This design was run with modified .lib files in place of the original ASAP7 PDK's. Gate delays, capacitances and power were changed (see the excerpt below), so these are not the results of the original ASAP7. The PDK's .lef, .gds and wire RC files are unchanged.

--- src/rtl/fetch_stage_pkg.sv ---
// Shared types and widths for the instruction fetch stage.
package fetch_stage_pkg;

    localparam int unsigned PC_W    = 8;
    localparam int unsigned INSTR_W = 32;
    localparam int unsigned CNT_W   = 16;

    localparam logic [INSTR_W-1:0] NOP = '0;

    typedef enum logic [1:0] {
        ST_IDLE  = 2'd0,
        ST_FETCH = 2'd1,
        ST_STALL = 2'd2
    } state_e;

endpackage

--- src/rtl/fetch_stage_if.sv ---
// Instruction memory bus between the fetch stage and the memory.
interface fetch_stage_if;
    import fetch_stage_pkg::*;

    logic               imem_read;
    logic [PC_W-1:0]    imem_addr;
    logic [INSTR_W-1:0] imem_data;

    modport master (output imem_read, output imem_addr, input imem_data);
    modport slave  (input imem_read, input imem_addr, output imem_data);

endinterface

--- src/rtl/fetch_stage_if_id_reg.sv ---
// IF/ID pipeline register: squash beats hold, hold beats load.
module if_id_reg
    import fetch_stage_pkg::*;
(
    input  logic               clk,
    input  logic               rst,
    input  logic               hold_i,
    input  logic               squash_i,
    input  logic [INSTR_W-1:0] instr_i,
    input  logic [PC_W-1:0]    pc_i,
    output logic [INSTR_W-1:0] instr_o,
    output logic [PC_W-1:0]    pc_o,
    output logic               valid_o
);

    logic [INSTR_W-1:0] instr_q, instr_d;
    logic [PC_W-1:0]    pc_q, pc_d;
    logic               valid_q, valid_d;

    always_comb begin
        instr_d = instr_q;
        pc_d    = pc_q;
        valid_d = valid_q;
        if (squash_i) begin
            // Bubble keeps the previous pc; only the instruction and valid are killed.
            instr_d = NOP;
            valid_d = 1'b0;
        end else if (!hold_i) begin
            instr_d = instr_i;
            pc_d    = pc_i;
            valid_d = 1'b1;
        end
    end

    always_ff @(posedge clk) begin
        if (rst) begin
            instr_q <= NOP;
            pc_q    <= '0;
            valid_q <= 1'b0;
        end else begin
            instr_q <= instr_d;
            pc_q    <= pc_d;
            valid_q <= valid_d;
        end
    end

    assign instr_o = instr_q;
    assign pc_o    = pc_q;
    assign valid_o = valid_q;

endmodule

--- src/rtl/fetch_stage.sv ---
// Instruction fetch stage: PC, IDLE/FETCH/STALL control, fetch counter and IF/ID register.
module fetch_stage
    import fetch_stage_pkg::*;
#(
    parameter logic [PC_W-1:0] PC_RESET = '0
) (
    input  logic                 clk,
    input  logic                 rst,
    input  logic                 stall,
    input  logic                 redirect,
    input  logic [PC_W-1:0]      redirect_target,
    fetch_stage_if.master        imem,
    output logic [INSTR_W-1:0]   if_id_instr,
    output logic [PC_W-1:0]      if_id_pc,
    output logic                 if_id_valid,
    output logic [CNT_W-1:0]     fetch_count
);

    state_e            state_q, state_d;
    logic [PC_W-1:0]   pc_q, pc_d;
    logic [CNT_W-1:0]  cnt_q, cnt_d;
    logic              imem_read_c;
    logic              do_fetch_c;
    logic              do_redirect_c;

    always_ff @(posedge clk) begin
        if (rst) state_q <= ST_IDLE;
        else     state_q <= state_d;
    end

    always_comb begin
        state_d = state_q;
        unique case (state_q)
            ST_IDLE:  state_d = ST_FETCH;
            ST_FETCH: if (stall && !redirect) state_d = ST_STALL;
            ST_STALL: if (!stall || redirect) state_d = ST_FETCH;
            default:  state_d = ST_IDLE;
        endcase
    end

    // Redirect outranks stall; leaving STALL on a stall drop costs one idle cycle.
    always_comb begin
        imem_read_c   = 1'b0;
        do_fetch_c    = 1'b0;
        do_redirect_c = 1'b0;
        unique case (state_q)
            ST_FETCH: begin
                imem_read_c = 1'b1;
                if (redirect)    do_redirect_c = 1'b1;
                else if (!stall) do_fetch_c    = 1'b1;
            end
            ST_STALL: begin
                imem_read_c = 1'b1;
                if (redirect) do_redirect_c = 1'b1;
            end
            default: ;
        endcase
    end

    always_comb begin
        pc_d  = pc_q;
        cnt_d = cnt_q;
        if (do_redirect_c)   pc_d = redirect_target;
        else if (do_fetch_c) pc_d = pc_q + PC_W'(1);
        if (do_fetch_c && (cnt_q != {CNT_W{1'b1}})) cnt_d = cnt_q + CNT_W'(1);
    end

    always_ff @(posedge clk) begin
        if (rst) begin
            pc_q  <= PC_RESET;
            cnt_q <= '0;
        end else begin
            pc_q  <= pc_d;
            cnt_q <= cnt_d;
        end
    end

    if_id_reg u_if_id_reg (
        .clk      (clk),
        .rst      (rst),
        .hold_i   (!do_fetch_c),
        .squash_i (do_redirect_c),
        .instr_i  (imem.imem_data),
        .pc_i     (pc_q),
        .instr_o  (if_id_instr),
        .pc_o     (if_id_pc),
        .valid_o  (if_id_valid)
    );

    assign imem.imem_read = imem_read_c;
    assign imem.imem_addr = pc_q;
    assign fetch_count    = cnt_q;

endmodule
--- src/flat_wrapper.sv ---
// flat-port wrapper written by rule: the top's interface ports become plain ports
module fetch_stage_flat import fetch_stage_pkg::*;
#(
    parameter logic [PC_W-1:0] PC_RESET = '0
)
  (clk, rst, stall, redirect, redirect_target, if_id_instr, if_id_pc, if_id_valid, fetch_count, imem_imem_read, imem_imem_addr, imem_imem_data);
  fetch_stage_if imem_i ();
  input  logic clk;
  input  logic rst;
  input  logic stall;
  input  logic redirect;
  input  logic [PC_W-1:0] redirect_target;
  output logic [INSTR_W-1:0] if_id_instr;
  output logic [PC_W-1:0] if_id_pc;
  output logic if_id_valid;
  output logic [CNT_W-1:0] fetch_count;
  output wire logic [$bits(imem_i.imem_read)-1:0] imem_imem_read;
  output wire logic [$bits(imem_i.imem_addr)-1:0] imem_imem_addr;
  input wire logic [$bits(imem_i.imem_data)-1:0] imem_imem_data;
  assign imem_imem_read = imem_i.imem_read;
  assign imem_imem_addr = imem_i.imem_addr;
  assign imem_i.imem_data = imem_imem_data;
  fetch_stage #(.PC_RESET(PC_RESET)) u_core (.clk(clk), .rst(rst), .stall(stall), .redirect(redirect), .redirect_target(redirect_target), .imem(imem_i), .if_id_instr(if_id_instr), .if_id_pc(if_id_pc), .if_id_valid(if_id_valid), .fetch_count(fetch_count));
endmodule
--- config.mk ---
export PLATFORM = asap7
export DESIGN_NAME = fetch_stage_flat
export DESIGN_NICKNAME = d
export VERILOG_FILES = /design/src/rtl/fetch_stage_pkg.sv /design/src/rtl/fetch_stage_if.sv /design/src/rtl/fetch_stage_if_id_reg.sv /design/src/rtl/fetch_stage.sv /design/src/flat_wrapper.sv
export SDC_FILE = /design/constraint.sdc
export NUM_CORES = 1
export LEC_CHECK = 0
export BUFFER_PORTS_ARGS = -buffer_cell BUFx2_ASAP7_75t_R
export CAP_MARGIN = 20
export CORE_UTILIZATION = 48
export CORNER = WC
export CTS_CLUSTER_DIAMETER = 8
export DETAILED_ROUTE_END_ITERATION = 10
export PLACE_DENSITY = 0.75
export SYNTH_ARGS = -nofsm -noshare
export SYNTH_HDL_FRONTEND = slang
export SYNTH_SLANG_ARGS = --single-unit
export WC_NLDM_LIB_FILES = /design/modified/asap7sc7p5t_AO_RVT_SS_nldm_211120.lib /design/modified/asap7sc7p5t_INVBUF_RVT_SS_nldm_220122.lib /design/modified/asap7sc7p5t_OA_RVT_SS_nldm_211120.lib /design/modified/asap7sc7p5t_SIMPLE_RVT_SS_nldm_211120.lib /design/modified/asap7sc7p5t_SEQ_RVT_SS_nldm_220123.lib
--- constraint.sdc ---
# times in ps, capacitances in fF
create_clock -name clk -period 1104 [get_ports clk]
set_input_delay 110.4 -clock clk [delete_from_list [all_inputs] [get_ports clk]]
set_output_delay 110.4 -clock clk [all_outputs]
set_load 1 [all_outputs]
--- asap7_excerpts/config.mk ---
# From asap7/config.mk (excerpt)
# The design's config.mk overrides what is set with ?=.
export DONT_USE_CELLS          = *x1p*_ASAP7* *xp*_ASAP7*
export DONT_USE_CELLS          += SDF* ICG*
export IO_PLACER_H             ?= M4
export IO_PLACER_V             ?= M5
export MIN_ROUTING_LAYER       ?= M2
export MIN_CLK_ROUTING_LAYER   ?= M4
export MAX_ROUTING_LAYER       ?= M7
--- asap7_excerpts/tech.lef ---
# From asap7/lef/asap7_tech_1x_201209.lef (excerpt)
LAYER M2
  TYPE ROUTING ;
  DIRECTION HORIZONTAL ;
  WIDTH 0.018 ;
  PITCH 0.045 0.036 ;
END M2
LAYER M3
  TYPE ROUTING ;
  DIRECTION VERTICAL ;
  PITCH 0.036 ;
  WIDTH 0.018 ;
END M3
LAYER M4
  TYPE ROUTING ;
  DIRECTION HORIZONTAL ;
  PITCH 0.048 ;
  WIDTH 0.024 ;
END M4
LAYER M5
  TYPE ROUTING ;
  DIRECTION VERTICAL ;
  PITCH 0.048 ;
  WIDTH 0.024 ;
END M5
LAYER M6
  TYPE ROUTING ;
  DIRECTION HORIZONTAL ;
  PITCH 0.064 ;
  WIDTH 0.032 ;
END M6
LAYER M7
  TYPE ROUTING ;
  DIRECTION VERTICAL ;
  PITCH 0.064 ;
  WIDTH 0.032 ;
  TYPE ROUTING ;
  DIRECTION VERTICAL ;
END M7
# From asap7/lef/asap7sc7p5t_28_R_1x_220121a.lef (excerpt)
SITE asap7sc7p5t
  CLASS CORE ;
  SIZE 0.054 BY 0.270 ;
END asap7sc7p5t
--- asap7_excerpts/setRC.tcl ---
# From asap7/setRC.tcl (excerpt)
# kohm/um and fF/um, for estimates until the routed wires are extracted.
set_layer_rc -layer M2 -resistance 4.62311E-02 -capacitance 1.84542E-01
set_layer_rc -layer M3 -resistance 3.63251E-02 -capacitance 1.53955E-01
set_layer_rc -layer M4 -resistance 2.03083E-02 -capacitance 1.89434E-01
set_layer_rc -layer M5 -resistance 1.93005E-02 -capacitance 1.71593E-01
set_layer_rc -layer M6 -resistance 1.18619E-02 -capacitance 1.76146E-01
set_layer_rc -layer M7 -resistance 1.25311E-02 -capacitance 1.47030E-01
set_wire_rc -signal -resistance 3.23151E-02 -capacitance 1.73323E-01
set_wire_rc -clock -resistance 5.13971E-02 -capacitance 1.44549E-01
--- asap7_excerpts/modified/cells.lib ---
/* modified .lib (not the original values) */
/* An excerpt, not the whole library; the values are the modified ones that the flow read. It holds,
   for a selection of cell families, the type with the most instances after synthesis of the first
   run. Some cells of the worst setup path after layout of the first run are included. Some of that
   path's arcs have their delay table, with only the index points near the path's slews and loads.
   The other tables are samples, cut to their first index points. Units and nominal conditions, the
   same in each file, are given once. Other cells, attributes and tables are omitted. */
/* /design/modified/asap7sc7p5t_AO_RVT_SS_nldm_211120.lib (modified) */
library (asap7sc7p5t_AO_RVT_SS_nldm_211120) {
  delay_model : table_lookup;
  capacitive_load_unit (1,ff);
  leakage_power_unit : "1pW";
  time_unit : "1ps";
  voltage_unit : "1V";
  nom_voltage : 0.63;
  lu_table_template (delay_template_7x7_x1) {
    variable_1 : input_net_transition;
    variable_2 : total_output_net_capacitance;
  }
  cell (AOI21x1_ASAP7_75t_R) {
    area : 0.11664;
    leakage_power () {
      value : 2984.47;
    }
    pin (Y) {
      direction : output;
      function : "(!A1 * !B) + (!A2 * !B)";
      timing () {
        related_pin : "A2";
        timing_sense : negative_unate;
        timing_type : combinational;
        cell_rise (delay_template_7x7_x1) {
          index_1 ("20, 40, 80");
          index_2 ("0.36, 0.72");
          values ( \
            "16.7525, 19.1985", \
            "20.3605, 23.2989", \
            "25.1757, 28.8482" \
          );
        }
      }
    }
    pin (A1) {
      direction : input;
      capacitance : 0.977977;
    }
    pin (A2) {
      direction : input;
      capacitance : 0.841084;
    }
    pin (B) {
      direction : input;
      capacitance : 1.01303;
    }
  }
}
/* /design/modified/asap7sc7p5t_INVBUF_RVT_SS_nldm_220122.lib (modified) */
library (asap7sc7p5t_INVBUF_RVT_SS_nldm_211120) {
  lu_table_template (delay_template_7x7_x1) {
    variable_1 : input_net_transition;
    variable_2 : total_output_net_capacitance;
  }
  power_lut_template (power_template_7x7_x1) {
    variable_1 : input_transition_time;
    variable_2 : total_output_net_capacitance;
  }
  cell (BUFx2_ASAP7_75t_R) {
    area : 0.0729;
    leakage_power () {
      value : 1999.05;
    }
    pin (Y) {
      direction : output;
      function : "A";
      timing () {
        related_pin : "A";
        timing_sense : positive_unate;
        timing_type : combinational;
        cell_rise (delay_template_7x7_x1) {
          index_1 ("5, 10");
          index_2 ("1.44, 2.88, 5.76");
          values ( \
            "20.0138, 24.3579, 32.2796", \
            "21.5694, 25.933, 33.7732" \
          );
        }
      }
      internal_power () {
        related_pin : "A";
        rise_power (power_template_7x7_x1) {
          index_1 ("5, 10");
          index_2 ("1.44, 2.88, 5.76");
          values ( \
            "0.138303, 0.144603, 0.149533", \
            "0.136391, 0.14248, 0.147462" \
          );
        }
      }
    }
    pin (A) {
      direction : input;
      capacitance : 0.35455;
    }
  }
  cell (INVx1_ASAP7_75t_R) {
    area : 0.04374;
    leakage_power () {
      value : 1145.6;
    }
    pin (Y) {
      direction : output;
      function : "!A";
      timing () {
        related_pin : "A";
        timing_sense : negative_unate;
        timing_type : combinational;
        cell_rise (delay_template_7x7_x1) {
          index_1 ("5, 10");
          index_2 ("0.72, 1.44, 2.88");
          values ( \
            "11.6252, 17.1093, 27.9381", \
            "13.6954, 19.2174, 30.0586" \
          );
        }
      }
    }
    pin (A) {
      direction : input;
      capacitance : 0.555615;
    }
  }
}
/* /design/modified/asap7sc7p5t_OA_RVT_SS_nldm_211120.lib (modified) */
library (asap7sc7p5t_OA_RVT_SS_nldm_211120) {
  lu_table_template (delay_template_7x7_x1) {
    variable_1 : input_net_transition;
    variable_2 : total_output_net_capacitance;
  }
  power_lut_template (power_template_7x7_x1) {
    variable_1 : input_transition_time;
    variable_2 : total_output_net_capacitance;
  }
  cell (OA211x2_ASAP7_75t_R) {
    area : 0.11664;
    leakage_power () {
      value : 3120.16;
    }
    pin (Y) {
      direction : output;
      function : "(A1 * B * C) + (A2 * B * C)";
      timing () {
        related_pin : "A1";
        timing_sense : positive_unate;
        timing_type : combinational;
        cell_rise (delay_template_7x7_x1) {
          index_1 ("5, 10");
          index_2 ("1.44, 2.88");
          values ( \
            "27.9971, 32.8252", \
            "29.0238, 33.8401" \
          );
        }
      }
      internal_power () {
        related_pin : "C";
        when : "(!A1 * A2 * B)";
        rise_power (power_template_7x7_x1) {
          index_1 ("5, 10, 20");
          index_2 ("1.44, 2.88, 5.76");
          values ( \
            "0.154298, 0.158342, 0.164091", \
            "0.153573, 0.157628, 0.163431", \
            "0.152295, 0.156673, 0.162394" \
          );
        }
      }
    }
    pin (A1) {
      direction : input;
      capacitance : 0.316763;
    }
    pin (A2) {
      direction : input;
      capacitance : 0.336982;
    }
    pin (B) {
      direction : input;
      capacitance : 0.255459;
    }
    pin (C) {
      direction : input;
      capacitance : 0.262609;
    }
  }
}
/* /design/modified/asap7sc7p5t_SIMPLE_RVT_SS_nldm_211120.lib (modified) */
library (asap7sc7p5t_SIMPLE_RVT_SS_nldm_211120) {
  lu_table_template (delay_template_7x7_x1) {
    variable_1 : input_net_transition;
    variable_2 : total_output_net_capacitance;
  }
  cell (AND2x2_ASAP7_75t_R) {
    area : 0.08748;
    leakage_power () {
      value : 2619.81;
    }
    pin (Y) {
      direction : output;
      function : "(A * B)";
      timing () {
        related_pin : "A";
        timing_sense : positive_unate;
        timing_type : combinational;
        cell_rise (delay_template_7x7_x1) {
          index_1 ("5, 10");
          index_2 ("1.44, 2.88");
          values ( \
            "24.0819, 28.9105", \
            "25.2954, 30.1217" \
          );
        }
      }
    }
    pin (A) {
      direction : input;
      capacitance : 0.362472;
    }
    pin (B) {
      direction : input;
      capacitance : 0.397214;
    }
  }
  cell (MAJx2_ASAP7_75t_R) {
    area : 0.13122;
    leakage_power () {
      value : 3820.72;
    }
    pin (Y) {
      direction : output;
      function : "(A * B) + (A * C) + (B * C)";
      timing () {
        related_pin : "A";
        timing_sense : positive_unate;
        timing_type : combinational;
        cell_rise (delay_template_7x7_x1) {
          index_1 ("5, 10");
          index_2 ("1.44, 2.88");
          values ( \
            "41.8572, 49.6313", \
            "43.8707, 51.6232" \
          );
        }
      }
    }
    pin (A) {
      direction : input;
      capacitance : 0.411351;
    }
    pin (B) {
      direction : input;
      capacitance : 0.77421;
    }
    pin (C) {
      direction : input;
      capacitance : 0.65314;
    }
  }
  cell (NAND2x1_ASAP7_75t_R) {
    area : 0.08748;
    leakage_power () {
      value : 1121.89;
    }
    pin (Y) {
      direction : output;
      function : "(!A) + (!B)";
      timing () {
        related_pin : "A";
        timing_sense : negative_unate;
        timing_type : combinational;
        cell_rise (delay_template_7x7_x1) {
          index_1 ("5, 10");
          index_2 ("0.72, 1.44, 2.88");
          values ( \
            "12.3789, 16.3041, 23.989", \
            "13.7386, 17.6975, 25.4143" \
          );
        }
      }
    }
    pin (A) {
      direction : input;
      capacitance : 0.693674;
    }
    pin (B) {
      direction : input;
      capacitance : 0.693333;
    }
  }
  cell (NOR2x1_ASAP7_75t_R) {
    area : 0.08748;
    leakage_power () {
      value : 2001.74;
    }
    pin (Y) {
      direction : output;
      function : "(!A * !B)";
      timing () {
        related_pin : "A";
        timing_sense : negative_unate;
        timing_type : combinational;
        cell_rise (delay_template_7x7_x1) {
          index_1 ("5, 10, 20");
          index_2 ("0.72, 1.44, 2.88");
          values ( \
            "11.7135, 15.6196, 23.3465", \
            "13.0845, 17.0196, 24.7782", \
            "15.4578, 19.4223, 27.2282" \
          );
        }
      }
    }
    pin (A) {
      direction : input;
      capacitance : 0.968411;
    }
    pin (B) {
      direction : input;
      capacitance : 0.984324;
    }
  }
  cell (OR2x2_ASAP7_75t_R) {
    area : 0.08748;
    leakage_power () {
      value : 2887.28;
    }
    pin (Y) {
      direction : output;
      function : "(A) + (B)";
      timing () {
        related_pin : "B";
        timing_sense : positive_unate;
        timing_type : combinational;
        cell_fall (delay_template_7x7_x1) {
          index_1 ("20, 40, 80, 160");
          index_2 ("1.44, 2.88, 5.76");
          values ( \
            "53.9249, 61.2006, 73.1704", \
            "62.6003, 69.8184, 81.7249", \
            "76.3546, 83.8958, 96.1927", \
            "94.5338, 102.5, 115.187" \
          );
        }
      }
    }
    pin (A) {
      direction : input;
      capacitance : 0.435191;
    }
    pin (B) {
      direction : input;
      capacitance : 0.447875;
    }
  }
  cell (OR3x1_ASAP7_75t_R) {
    area : 0.08748;
    pin (Y) {
      direction : output;
      function : "(A) + (B) + (C)";
      timing () {
        related_pin : "B";
        timing_sense : positive_unate;
        timing_type : combinational;
        cell_fall (delay_template_7x7_x1) {
          index_1 ("160, 320");
          index_2 ("1.44, 2.88");
          values ( \
            "103.297, 116.681", \
            "126.592, 140.776" \
          );
        }
      }
    }
    pin (A) {
      direction : input;
      capacitance : 0.505245;
    }
    pin (B) {
      direction : input;
      capacitance : 0.470031;
    }
    pin (C) {
      direction : input;
      capacitance : 0.47051;
    }
  }
  cell (XNOR2x2_ASAP7_75t_R) {
    area : 0.16038;
    leakage_power () {
      value : 4887.14;
    }
    pin (Y) {
      direction : output;
      function : "(A * B) + (!A * !B)";
      timing () {
        related_pin : "A";
        timing_sense : positive_unate;
        timing_type : combinational;
        when : "B";
        cell_rise (delay_template_7x7_x1) {
          index_1 ("5, 10, 20");
          index_2 ("1.44, 2.88");
          values ( \
            "29.9701, 35.5011", \
            "31.2139, 36.7468", \
            "33.6653, 39.1881" \
          );
        }
      }
    }
    pin (A) {
      direction : input;
      capacitance : 0.775884;
    }
    pin (B) {
      direction : input;
      capacitance : 0.73856;
    }
  }
}
/* /design/modified/asap7sc7p5t_SEQ_RVT_SS_nldm_220123.lib (modified) */
library (asap7sc7p5t_SEQ_RVT_SS_nldm_220123) {
  lu_table_template (delay_template_7x7) {
    variable_1 : input_net_transition;
    variable_2 : total_output_net_capacitance;
  }
  power_lut_template (passive_power_template_7x1) {
    variable_1 : input_transition_time;
  }
  cell (DFFHQNx1_ASAP7_75t_R) {
    area : 0.2916;
    leakage_power () {
      value : 3179.72;
    }
    pin (QN) {
      direction : output;
      function : "IQN";
      timing () {
        related_pin : "CLK";
        timing_sense : non_unate;
        timing_type : rising_edge;
        cell_fall (delay_template_7x7) {
          index_1 ("10, 20, 40");
          index_2 ("5.76, 11.52");
          values ( \
            "108.972, 139.542", \
            "112.517, 143.033", \
            "119.214, 149.785" \
          );
        }
      }
    }
    pin (CLK) {
      direction : input;
      capacitance : 0.406441;
      internal_power () {
        when : "(!D * !QN)";
        fall_power (passive_power_template_7x1) {
          index_1 ("5, 10");
          values ( \
            "0.383607, 0.381819" \
          );
        }
      }
    }
    pin (D) {
      direction : input;
      capacitance : 0.477501;
    }
    ff (IQN,IQNN) {
      clocked_on : "CLK";
      next_state : "!D";
    }
  }
}
(results with the modified .lib)
Cells and area after synthesis of the first run, for the excerpt's cell types
Instances and area: INVx1 (count 77, total area 3.368 sq um); BUFx2 (count 72, total area 5.249 sq um); DFFHQNx1 (count 67, total area 19.537 sq um); OA211x2 (count 47, total area 5.482 sq um); OR2x2 (count 37, total area 3.237 sq um); NAND2x1 (count 13, total area 1.137 sq um); OR3x1 (count 10, total area 0.875 sq um); AOI21x1 (count 7, total area 0.816 sq um); AND2x2 (count 6, total area 0.525 sq um); NOR2x1 (count 3, total area 0.262 sq um); XNOR2x2 (count 1, total area 0.160 sq um); MAJx2 (count 1, total area 0.131 sq um); other types (17) (count 65, total area 7.232 sq um); total (count 406, total area 48.012 sq um).

Cell delays on the worst setup path of the routed design of the first run
Extracted parasitics: loads include the wires, and delays are computed at the effective capacitance, not at the whole load.

Kind: reg2reg. Clock arrival at the launching flip-flop: 66.0 ps.

Arcs: DFFHQNx1 (arc CLK->QN, edges rise->fall, wire delay to the input 0.0 ps, input slew 34.5 ps, output load 6.52 fF, arc delay 121.2 ps, output arrival 187.2 ps); OR4x1 (arc A->Y, edges fall->fall, wire delay to the input 0.4 ps, input slew 89.3 ps, output load 2.49 fF, arc delay 115.1 ps, output arrival 302.6 ps); OR2x2 (arc B->Y, edges fall->fall, wire delay to the input 0.2 ps, input slew 58.9 ps, output load 1.77 fF, arc delay 70.8 ps, output arrival 373.6 ps); OR4x1 (arc D->Y, edges fall->fall, wire delay to the input 0.1 ps, input slew 28.1 ps, output load 11.34 fF, arc delay 169.6 ps, output arrival 543.3 ps); OR3x1 (arc B->Y, edges fall->fall, wire delay to the input 2.2 ps, input slew 184.0 ps, output load 1.50 fF, arc delay 107.3 ps, output arrival 652.9 ps); AOI21x1 (arc A2->Y, edges fall->rise, wire delay to the input 0.2 ps, input slew 42.8 ps, output load 0.53 fF, arc delay 22.1 ps, output arrival 675.2 ps).

Arrival: 675.2 ps. Data required time: 1150.4 ps. Slack: 475.3 ps.

(results with the modified .lib)
==> results of run 1 <==
power groups by stage:
stage | registers [mW] | clock network [mW] | logic, mW
2_1_floorplan | 0.0536 | 0 | 0.0118
3_3_place_gp | 0.0538 | 0 | 0.0145
3_5_place_dp | 0.0539 | 0 | 0.0146
4_1_cts | 0.0519 | 0.0354 | 0.0147
5_1_grt | 0.0520 | 0.0374 | 0.0154
6_report | 0.0519 | 0.0346 | 0.0145
flip-flops by register name (all words and copies together), names as in the netlist:
name,flops
u_core.imem.imem_addr,8
u_core.state_q,2
u_core.u_if_id_reg.pc_o,8
u_core.fetch_count,16
u_core.u_if_id_reg.instr_o,32
u_core.u_if_id_reg.valid_o,1
per-layer routing:
metal | GRT usage, % | share of wire [%] | routed length [um] | up-vias
M1 | - | - | - | 1336
M2 | 18.2 | 44 | 378 | 1657
M3 | 12.4 | 41 | 358 | 184
M4 | 2.91 | 9.3 | 81 | 61
M5 | 3.62 | 5.4 | 47 | 0
M6 | 0 | 0 | 0 | 0
M7 | 0 | 0 | 0 | -
critical path, cell delays in order, from the launching register on:
cell and delay (ps):
DFFHQNx1 121, OR4x1 115, OR2x2 71, OR4x1 170, OR3x1 107, AOI21x1 22
metrics by stage:
step | cells | instance area, um2 | hold slack, ps | utilization [%] | setup slack [ps]
floorplan | 406 | 48.0 | 78.3 | - | 614
global placement | 508 | 51.9 | 84.5 | 53.8 | 488
detailed placement | 508 | 51.9 | 86.6 | 53.8 | 480
CTS | 524 | 53.5 | 58.4 | 55.4 | 476
global route | 524 | 53.5 | 53.1 | 55.4 | 450
finish | 524 | 53.5 | 61.6 | 55.4 | 475
area by class of cell:
cell class | count | area share (%)
flip-flops and latches | 67 | 36.5
clock inverters | 2 | 0.218
well taps | 72 | 3.93
repair buffers | 111 | 15.4
inverters | 77 | 6.30
clock buffers | 14 | 2.65
multi-input cells | 181 | 35.0
logic make-up (layout without fill, tap and decap cells):
kind of cell	count (synthesis)	after routing	share of synthesized area, %
and+or+nand+nor	88	88	16.8
buffers and inverters	158	204	20.4
adders and majority gates	1	1	0.273
AOI/OAI and AO/OA	90	90	21.2
xor gates and xnor gates	2	2	0.668
DFF	67	67	40.7
Yosys cell counts:
cell type  instances
OR5x1              1
BUFx5              1
AND2x2             6
OR3x1             10
DFFHQNx1          67
OR2x2             37
OR4x2              2
BUFx4f             1
AND3x1             5
INVx1             77
OA22x2             1
BUFx2             72
AO21x1             5
AO32x1             5
XOR2x2             1
NAND2x1           13
OA21x2            14
OR4x1              7
NOR3x1             2
OA211x2           47
XNOR2x2            1
BUFx6f             4
AOI21x1            7
AND4x1             2
BUFx3              2
BUFx8              1
OAI21x1           11
MAJx2              1
NOR2x1             3
path summary, 6_finish.rpt:
check | startpoint | end | slack [ps] | depth (start not counted)
max | u_core.fetch_count[0] | u_core.fetch_count[15] | 475 | 5
min | stall | u_core.state_q[1] | 62 | 2
max reg2reg | u_core.fetch_count[0] | u_core.fetch_count[15] | 475 | 5
min reg2reg | u_core.fetch_count[15] | u_core.fetch_count[15] | 85 | 1
==> flow_summary.ini, run 1 <==
[run_status]
status = complete, no violations

[clock_network]
cts_resized = 0
tritoncts = built
root_buffer = BUFx2
worstSkewPairLatency_ps = 68
cts-htree-levels = 3
hold_buffers = 0
cts.sink_count = 67
cts_setup_buffers = 0
cts_made_buffers = 9
clockBufferDepth = 2
clk_pin_slew_worst_paths_ps = 38

[pwr]
p_switching_uw = 23.8
total_power_uw = 101
p_comb_share_pct = 14.4
p_sw_share_pct = 23.5
power_frac_seq_pct = 51.4
p_clk_share_pct = 34.3
p_int_uw = 76.4
ir_drop_v = 0.000701
power.density_mw_per_mm2 = 1890
p_leak_nw = 906

[layout]
nFillCells = 524
area_growth_pct = 11.4
mostFrequentLayoutCell = BUFx2
final_cell_mix = 118 x BUFx2, 77 x INVx1, 67 x DFFHQNx1
layout-drive-gt1-share_pct = 52.4
register_area_um2 = 19.5
nets = 491
diodes = 0
multi_input_area_um2 = 18.7

[detailed_routing]
finalWirelength_um = 867
post_drt_wl_per_cell_um = 1.65
viasPerCell = 6.18
ant_nets = 0
num_vias = 3238
drc = 0
drt_first_iter_violations = 77
dr.pass1.iters = 3

[synthesis]
synth_top_cell_by_area = DFFHQNx1
syn_area_um2 = 48.0
synth_seq_area_share_pct = 40.7
synth-seq-cells = 67
synth_cells = 406
synth_area_leaders = DFFHQNx1 41%, OA211x2 11%, BUFx2 11%, INVx1 7.0%, OR2x2 6.7%
syn_area_per_cell_um2 = 0.118
synth_top_area_share_pct = 40.7
synthesis.nets = 450
yosysWarningCount = 1
ys_types = 29

[worst_setup_path]
crit_path_end_kind = flop
arrival_ps = 675
crit_type = reg2reg
cp.required_ps = 1150
start_kind = flop
path_max_fanout = 18

[timing]
layout_min_cycle_time_ps = 629
finClkSkew_ps = 6.35
fin_crit_sh_pct = 57.0
worst_slew_pin_slew_ps = 274
tns_ps = 0
setup_viol = 0
hold_violations = 0
fmax_mhz = 1590
slew_headroom_pct = 14.3
maxSlewViolCount = 0
rsz0062_at_grt = false

[floorplanning]
num_io_pins = 110
start_util_pct = 49.7
core_area_um2 = 96.6
fp-row-count = 36
die_x_um = 12.0
dieArea_um2 = 144
die_h_um = 12.0

[global_routing]
grt_use_total_pct = 7.47
grt_pass1_wl_mm = 1.44
grt_pass1_vias = 3152
grt_max_degree = 56
grt_remaining_overflow = 0

[place]
post-dp-hpwl_um = 623
place_congestion = 0.508
port_buffers = 109

[min_path]
min_path_type = in2reg

[job]
max-cap-violations = 0
(Power assumes the default switching activity.)
==> run 2, diff against run 1 <==
Settings changed: ABC_AREA from default to 1, PLACE_DENSITY 0.75 to 0.74.
Clock period 1104 ps to 640 ps, I/O delays scaled along.
(results with the modified .lib)
==> run 2 against run 1 <==
- non-clock buffer count stayed put
- design area is 12% higher
- utilization is 2.2 points lower
- count of clock-buffer cells in the layout stayed put
- clock skew is 2.0 ps lower
- critical path type unchanged
- critical endpoint is now u_core.u_if_id_reg.pc_o[0]
==> flow_summary.ini, run 2 <==
[timing]
fin_crit_sh_pct = 64.5
timing.hold.ws_ps = 14.1
finClkSkew_ps = 4.33
tns_ps = 0
setup_slack_ps = 227
slew_headroom_pct = 22.8
fmax_mhz = 2420
layout_min_cycle_time_ps = 413
setup_viol = 0
rsz0062_at_grt = false
maxSlewViolCount = 0
hold_violations = 0
worst_slew_pin_slew_ps = 247

[synthesis]
yosysWarningCount = 1
ys_async_sr_fraction_pct = 0
ys_types = 23
synth_seq_area_share_pct = 35.4
synth-seq-cells = 67
synth_ff_type = DFFHQNx1
netlist_top_cells_count = 98 x INVx1, 67 x DFFHQNx1, 61 x NAND2x1
synth_cells = 462
synthesis.nets = 506
synth_top_area_share_pct = 35.4
syn_area_per_cell_um2 = 0.119
syn_area_um2 = 55.1
synth_area_leaders = DFFHQNx1 35%, NAND2x1 9.7%, BUFx6f 9.0%, OA211x2 8.5%, OAI21x1 8.2%
synth_most_common_cell = INVx1
synth_top_cell_by_area = DFFHQNx1

[layout]
mostFrequentLayoutCell = BUFx2
nFillCells = 596
layout-drive-gt1-share_pct = 36.4
nets = 558
diodes = 0
final_cell_mix = 109 x BUFx2, 97 x INVx1, 67 x DFFHQNx1
largest_reg_flops = 32
area_growth_pct = 8.49
design_area_um2 = 59.8

[floorplanning]
start_util_pct = 49.0
die_h_um = 12.7
die_x_um = 12.7
num_io_pins = 110
dieArea_um2 = 162
fp-row-count = 39
core_area_um2 = 113

[clock_network]
hold_buffers = 0
cts_setup_buffers = 0
clk_pin_slew_worst_paths_ps = 25
cts_made_buffers = 9
cts_resized = 0
root_buffer = BUFx4
clockBufferDepth = 2
cts-htree-levels = 3
worstSkewPairLatency_ps = 68
tritoncts = built
cts.sink_count = 67

[detailed_routing]
routed.top_layer = M5
ant_nets = 0
finalWirelength_um = 914
drc = 0
viasPerCell = 5.87
num_vias = 3505
post_drt_wl_per_cell_um = 1.53
wl_m4_um = 101
dr.pass1.iters = 3
drt_first_iter_violations = 60
wl_m2_um = 377
wl_m3_um = 386

[worst_setup_path]
cp.required_ps = 704
crit_type = reg2reg
rrSetupSlack_ps = 227
crit_path_end_kind = flop
path_max_fanout = 69
start_kind = flop
arrival_ps = 476

[place]
port_buffers = 109
place_congestion = 0.541
place_area_um2 = 58.0
dp_slack_ps = 239
post-dp-hpwl_um = 679

[job]
max-cap-violations = 0

[pwr]
power.density_mw_per_mm2 = 3150
p_leak_nw = 942
ir_drop_v = 0.00148

[global_routing]
grt_max_degree = 70
grt_use_total_pct = 7.24
grt_pass1_wl_mm = 1.55
grt_remaining_overflow = 0
grt_pass1_vias = 3515

[run_status]
status = complete, no violations

[min_path]
min_path_type = in2reg
-- run 2: cell types whose count changed in the layout (fill, tap and decap cells not counted), moves of 10 or more --
cell     previous run  this run
INVx1              77        97
NAND2x1            13        61
OAI21x1            11        39
OR2x2              37         0
OA21x2             14         4
NOR2x1              3        42
OR3x1              10         0
-- run 2: final cells by class --
cell class | count | area, um2 | share of cell area (%)
clock inverters | 2 | 0.117 | 0.195
inverters | 99 | 4.37 | 7.31
multi-input cells | 226 | 23.6 | 39.5
well taps | 78 | 2.27 | 3.80
repair buffers | 111 | 8.24 | 13.8
clock buffers | 14 | 1.68 | 2.80
flip-flops and latches | 67 | 19.5 | 32.7
-- run 2: logic make-up (layout without fill, tap and decap cells) --
family / after synthesis / count (layout) / synth area share (%)
AND/OR/NAND/NOR: 128 / 128 / 21.8
buffers and inverters: 169 / 226 / 21.8
XOR/XNOR: 4 / 4 / 1.16
flip-flops: 67 / 67 / 35.4
AO/OA/AOI/OAI: 94 / 94 / 19.9
-- run 2: final timing paths --
check,startpoint,end,depth (start not counted)
worst max-delay path,u_core.state_q[1],u_core.u_if_id_reg.pc_o[0],7
worst max register to register,u_core.state_q[1],u_core.u_if_id_reg.pc_o[0],7
worst min register to register,u_core.u_if_id_reg.valid_o,u_core.u_if_id_reg.valid_o,2
worst min-delay path,rst,u_core.imem.imem_addr[6],2
-- run 2: where the power goes --
group / switching, mW / total, mW / internal, mW
registers: 0.00298 / 0.0908 / 0.0877
clock network: 0.0293 / 0.0686 / 0.0393
logic: 0.0126 / 0.0289 / 0.0156
total: 0.0448 / 0.188 / 0.143
-- run 2: worst max-delay path, cell delays in order (launching register included) --
cell and delay (ps):
DFFHQNx1 103, INVx1 33, NOR2x1 17, NAND2x1 66, BUFx6f 70, NOR2x1 35
AO21x1 38, AND2x2 25
-- run 2: layer usage --
| metal | up-vias | GRT usage [%] |
|---|---|---|
| M1 | 1477 | - |
| M2 | 1782 | 16.0 |
| M3 | 186 | 13.4 |
| M4 | 60 | 2.93 |
| M5 | 0 | 3.43 |
| M6 | 0 | 0 |
| M7 | - | 0 |
-- run 2: through the flow --
step	power, mW	std cells	utilization, %
finish	0.188	597	53.1
floorplan	0.120	462	-
CTS	0.190	597	53.1
global route	0.196	597	53.1
global placement	0.122	581	51.5
detailed placement	0.123	581	51.5
==> run 3, diff against run 2 <==
Settings changed: ABC_AREA 1 to 0, PLACE_DENSITY 0.74 to 0.78.
Clock period 640 ps to 340 ps, I/O delays scaled along.
(results with the modified .lib)
==> run 3 against run 2 <==
- the flow now finishes with violations (setup timing)
- sequential power up 84%
- total power up 73%
- hold slack worse by 4.6 ps
- maximum frequency down 13%
- design area up 4.2%
- register-to-register slack worse by 360 ps
- count of clock-buffer cells in the layout down 2
- clock power up 43%
- critical path depth down 1
- critical path type unchanged
==> flow_summary.ini, run 3 (same netlist as run 1, synthesis figures left out) <==
[detailed_routing]
dr.pass1.iters = 3
viasPerCell = 6.26
drc = 0
num_vias = 3606
post_drt_wl_per_cell_um = 1.75
ant_nets = 0
drt_first_iter_violations = 39
finalWirelength_mm = 1.01

[place]
place_congestion = 0.512
post-dp-hpwl_um = 674
dp_slack_ps = -138
place_inst = 539
port_buffers = 109

[layout]
layout-drive-gt1-share_pct = 58.5
post-route-util_pct = 64.6
finalNonFillerCells = 576
diodes = 0
area_growth_pct = 29.9
nets = 547
largest_reg_flops = 32
mostFrequentLayoutCell = BUFx2
final_cell_mix = 122 x BUFx2, 77 x INVx1, 67 x DFFHQNx1

[timing]
layout_min_cycle_time_ps = 476
rsz0062_at_grt = true
hold_violations = 0
fmax_mhz = 2100
setup_viol = 37
fin_crit_sh_pct = 140
setup_slack_ps = -136
slew_headroom_pct = 79.9
maxSlewViolCount = 0
finClkSkew_ps = 7.46
worst_slew_pin_slew_ps = 64.3

[worst_setup_path]
crit_path_top_delay_cell = OR4x1
r2r-end = u_core.fetch_count[15]
arrival_ps = 522
path_delay_family = simple AND/OR/NAND/NOR gates
max_stage_delay_ps = 99
cp_num_buf_inv = 1
start_kind = flop
r2r_start = u_core.fetch_count[2]
worst_path_most_repeated_cell = OR4x1
cp.required_ps = 386
crit_path_end_kind = flop
crit_type = reg2reg
crit_chain = OR4x1 -> OR2x2 -> OR4x1 -> BUFx6f -> OR3x1 -> AOI21x1
path_max_fanout = 7
r2r_cells = 6
rrSetupSlack_ps = -136

[clock_network]
cts_made_buffers = 9
root_buffer = BUFx2
cts-htree-levels = 3
worstSkewPairLatency_ps = 68
tritoncts = built
cts.sink_count = 67
clk_pin_slew_worst_paths_ps = 36
clockBufferDepth = 2

[global_routing]
busiest_layer = M2
grtUsagem2_pct = 17.4
grt_pass1_vias = 3468
grt_use_total_pct = 8.22
grt_use_m4_pct = 3.64
grt_pass1_wl_mm = 1.57
grt_max_degree = 34
grtUsagem3_pct = 15.7
grt_remaining_overflow = 0

[floorplanning]
die_h_um = 12.0
num_io_pins = 110
die_x_um = 12.0
core_area_um2 = 96.6
start_util_pct = 49.7
fp-row-count = 36
dieArea_um2 = 144

[pwr]
total_power_uw = 326
p_leak_nw = 1170
ir_drop_v = 0.00201
power.density_mw_per_mm2 = 5230

[job]
max-cap-violations = 0

[min_path]
hp-start = rst
hold_depth = 3
min_path_type = in2reg
hold_end = u_core.fetch_count[4]

[run_status]
status = complete, but fails checks
violations = setup timing
-- run 3: repair_timing --
item / 4_1_cts / 5_1_grt
gates cloned: 2 / 3
resized for setup: 8 / 16
hold buffers: 3 / 1
endpoints found under the setup margin: 51 / 57
endpoints found under the hold margin: 7 / 1
pin swaps: 13 / 30
setup buffers: 9 / 11
-- run 3: metal layers --
layer	wire, um	part of all wire, %
M7	0	0
M6	0	0
M5	57	5.6
M4	92	9.1
M3	478	47
M2	381	38
-- run 3: area by class of cell --
type	instances	area [um2]
Clock buffer	12	1.18
Tap cell	72	2.10
Fill cell	490	34.2
Inverter	77	3.37
Sequential cell	67	19.5
Multi-Input combinational cell	181	19.3
Timing Repair Buffer	167	16.9
-- run 3: worst max-delay path by stage --
| stage | end | depth (start not counted) | slack (ps) | startpoint |
|---|---|---|---|---|
| detailed placement | u_core.fetch_count[15] | 6 | -138 | u_core.fetch_count[2] |
| floorplan | u_core.fetch_count[14] | 7 | -145 | u_core.fetch_count[6] |
| CTS | u_core.fetch_count[15] | 6 | -124 | u_core.fetch_count[3] |
| global route | u_core.fetch_count[15] | 6 | -146 | u_core.fetch_count[2] |
| finish | u_core.fetch_count[15] | 6 | -136 | u_core.fetch_count[2] |
| global placement | u_core.fetch_count[15] | 6 | -134 | u_core.fetch_count[2] |
-- run 3: per-stage QoR --
stage,hold WS (ps),setup TNS [ps],cell area [um2]
global route,4.47,-1970,62.3
finish,9.46,-1707,62.3
floorplan,54.9,-1780,49.0
CTS,0.378,-1576,59.8
detailed placement,70.6,-1562,56.6
global placement,70.7,-1474,56.6
-- run 3: tightest hold or removal path, stage by stage --
cell and delay (ps):
BUFx2 20, OR3x1 32, INVx1 14
-- run 3: report_power, final --
part / leakage [nW] / internal [mW] / switching [mW]
combinational: 978 / 0.0377 / 0.0224
clock: 20.2 / 0.0457 / 0.0521
sequential: 176 / 0.164 / 0.00275
total: 1170 / 0.248 / 0.0772
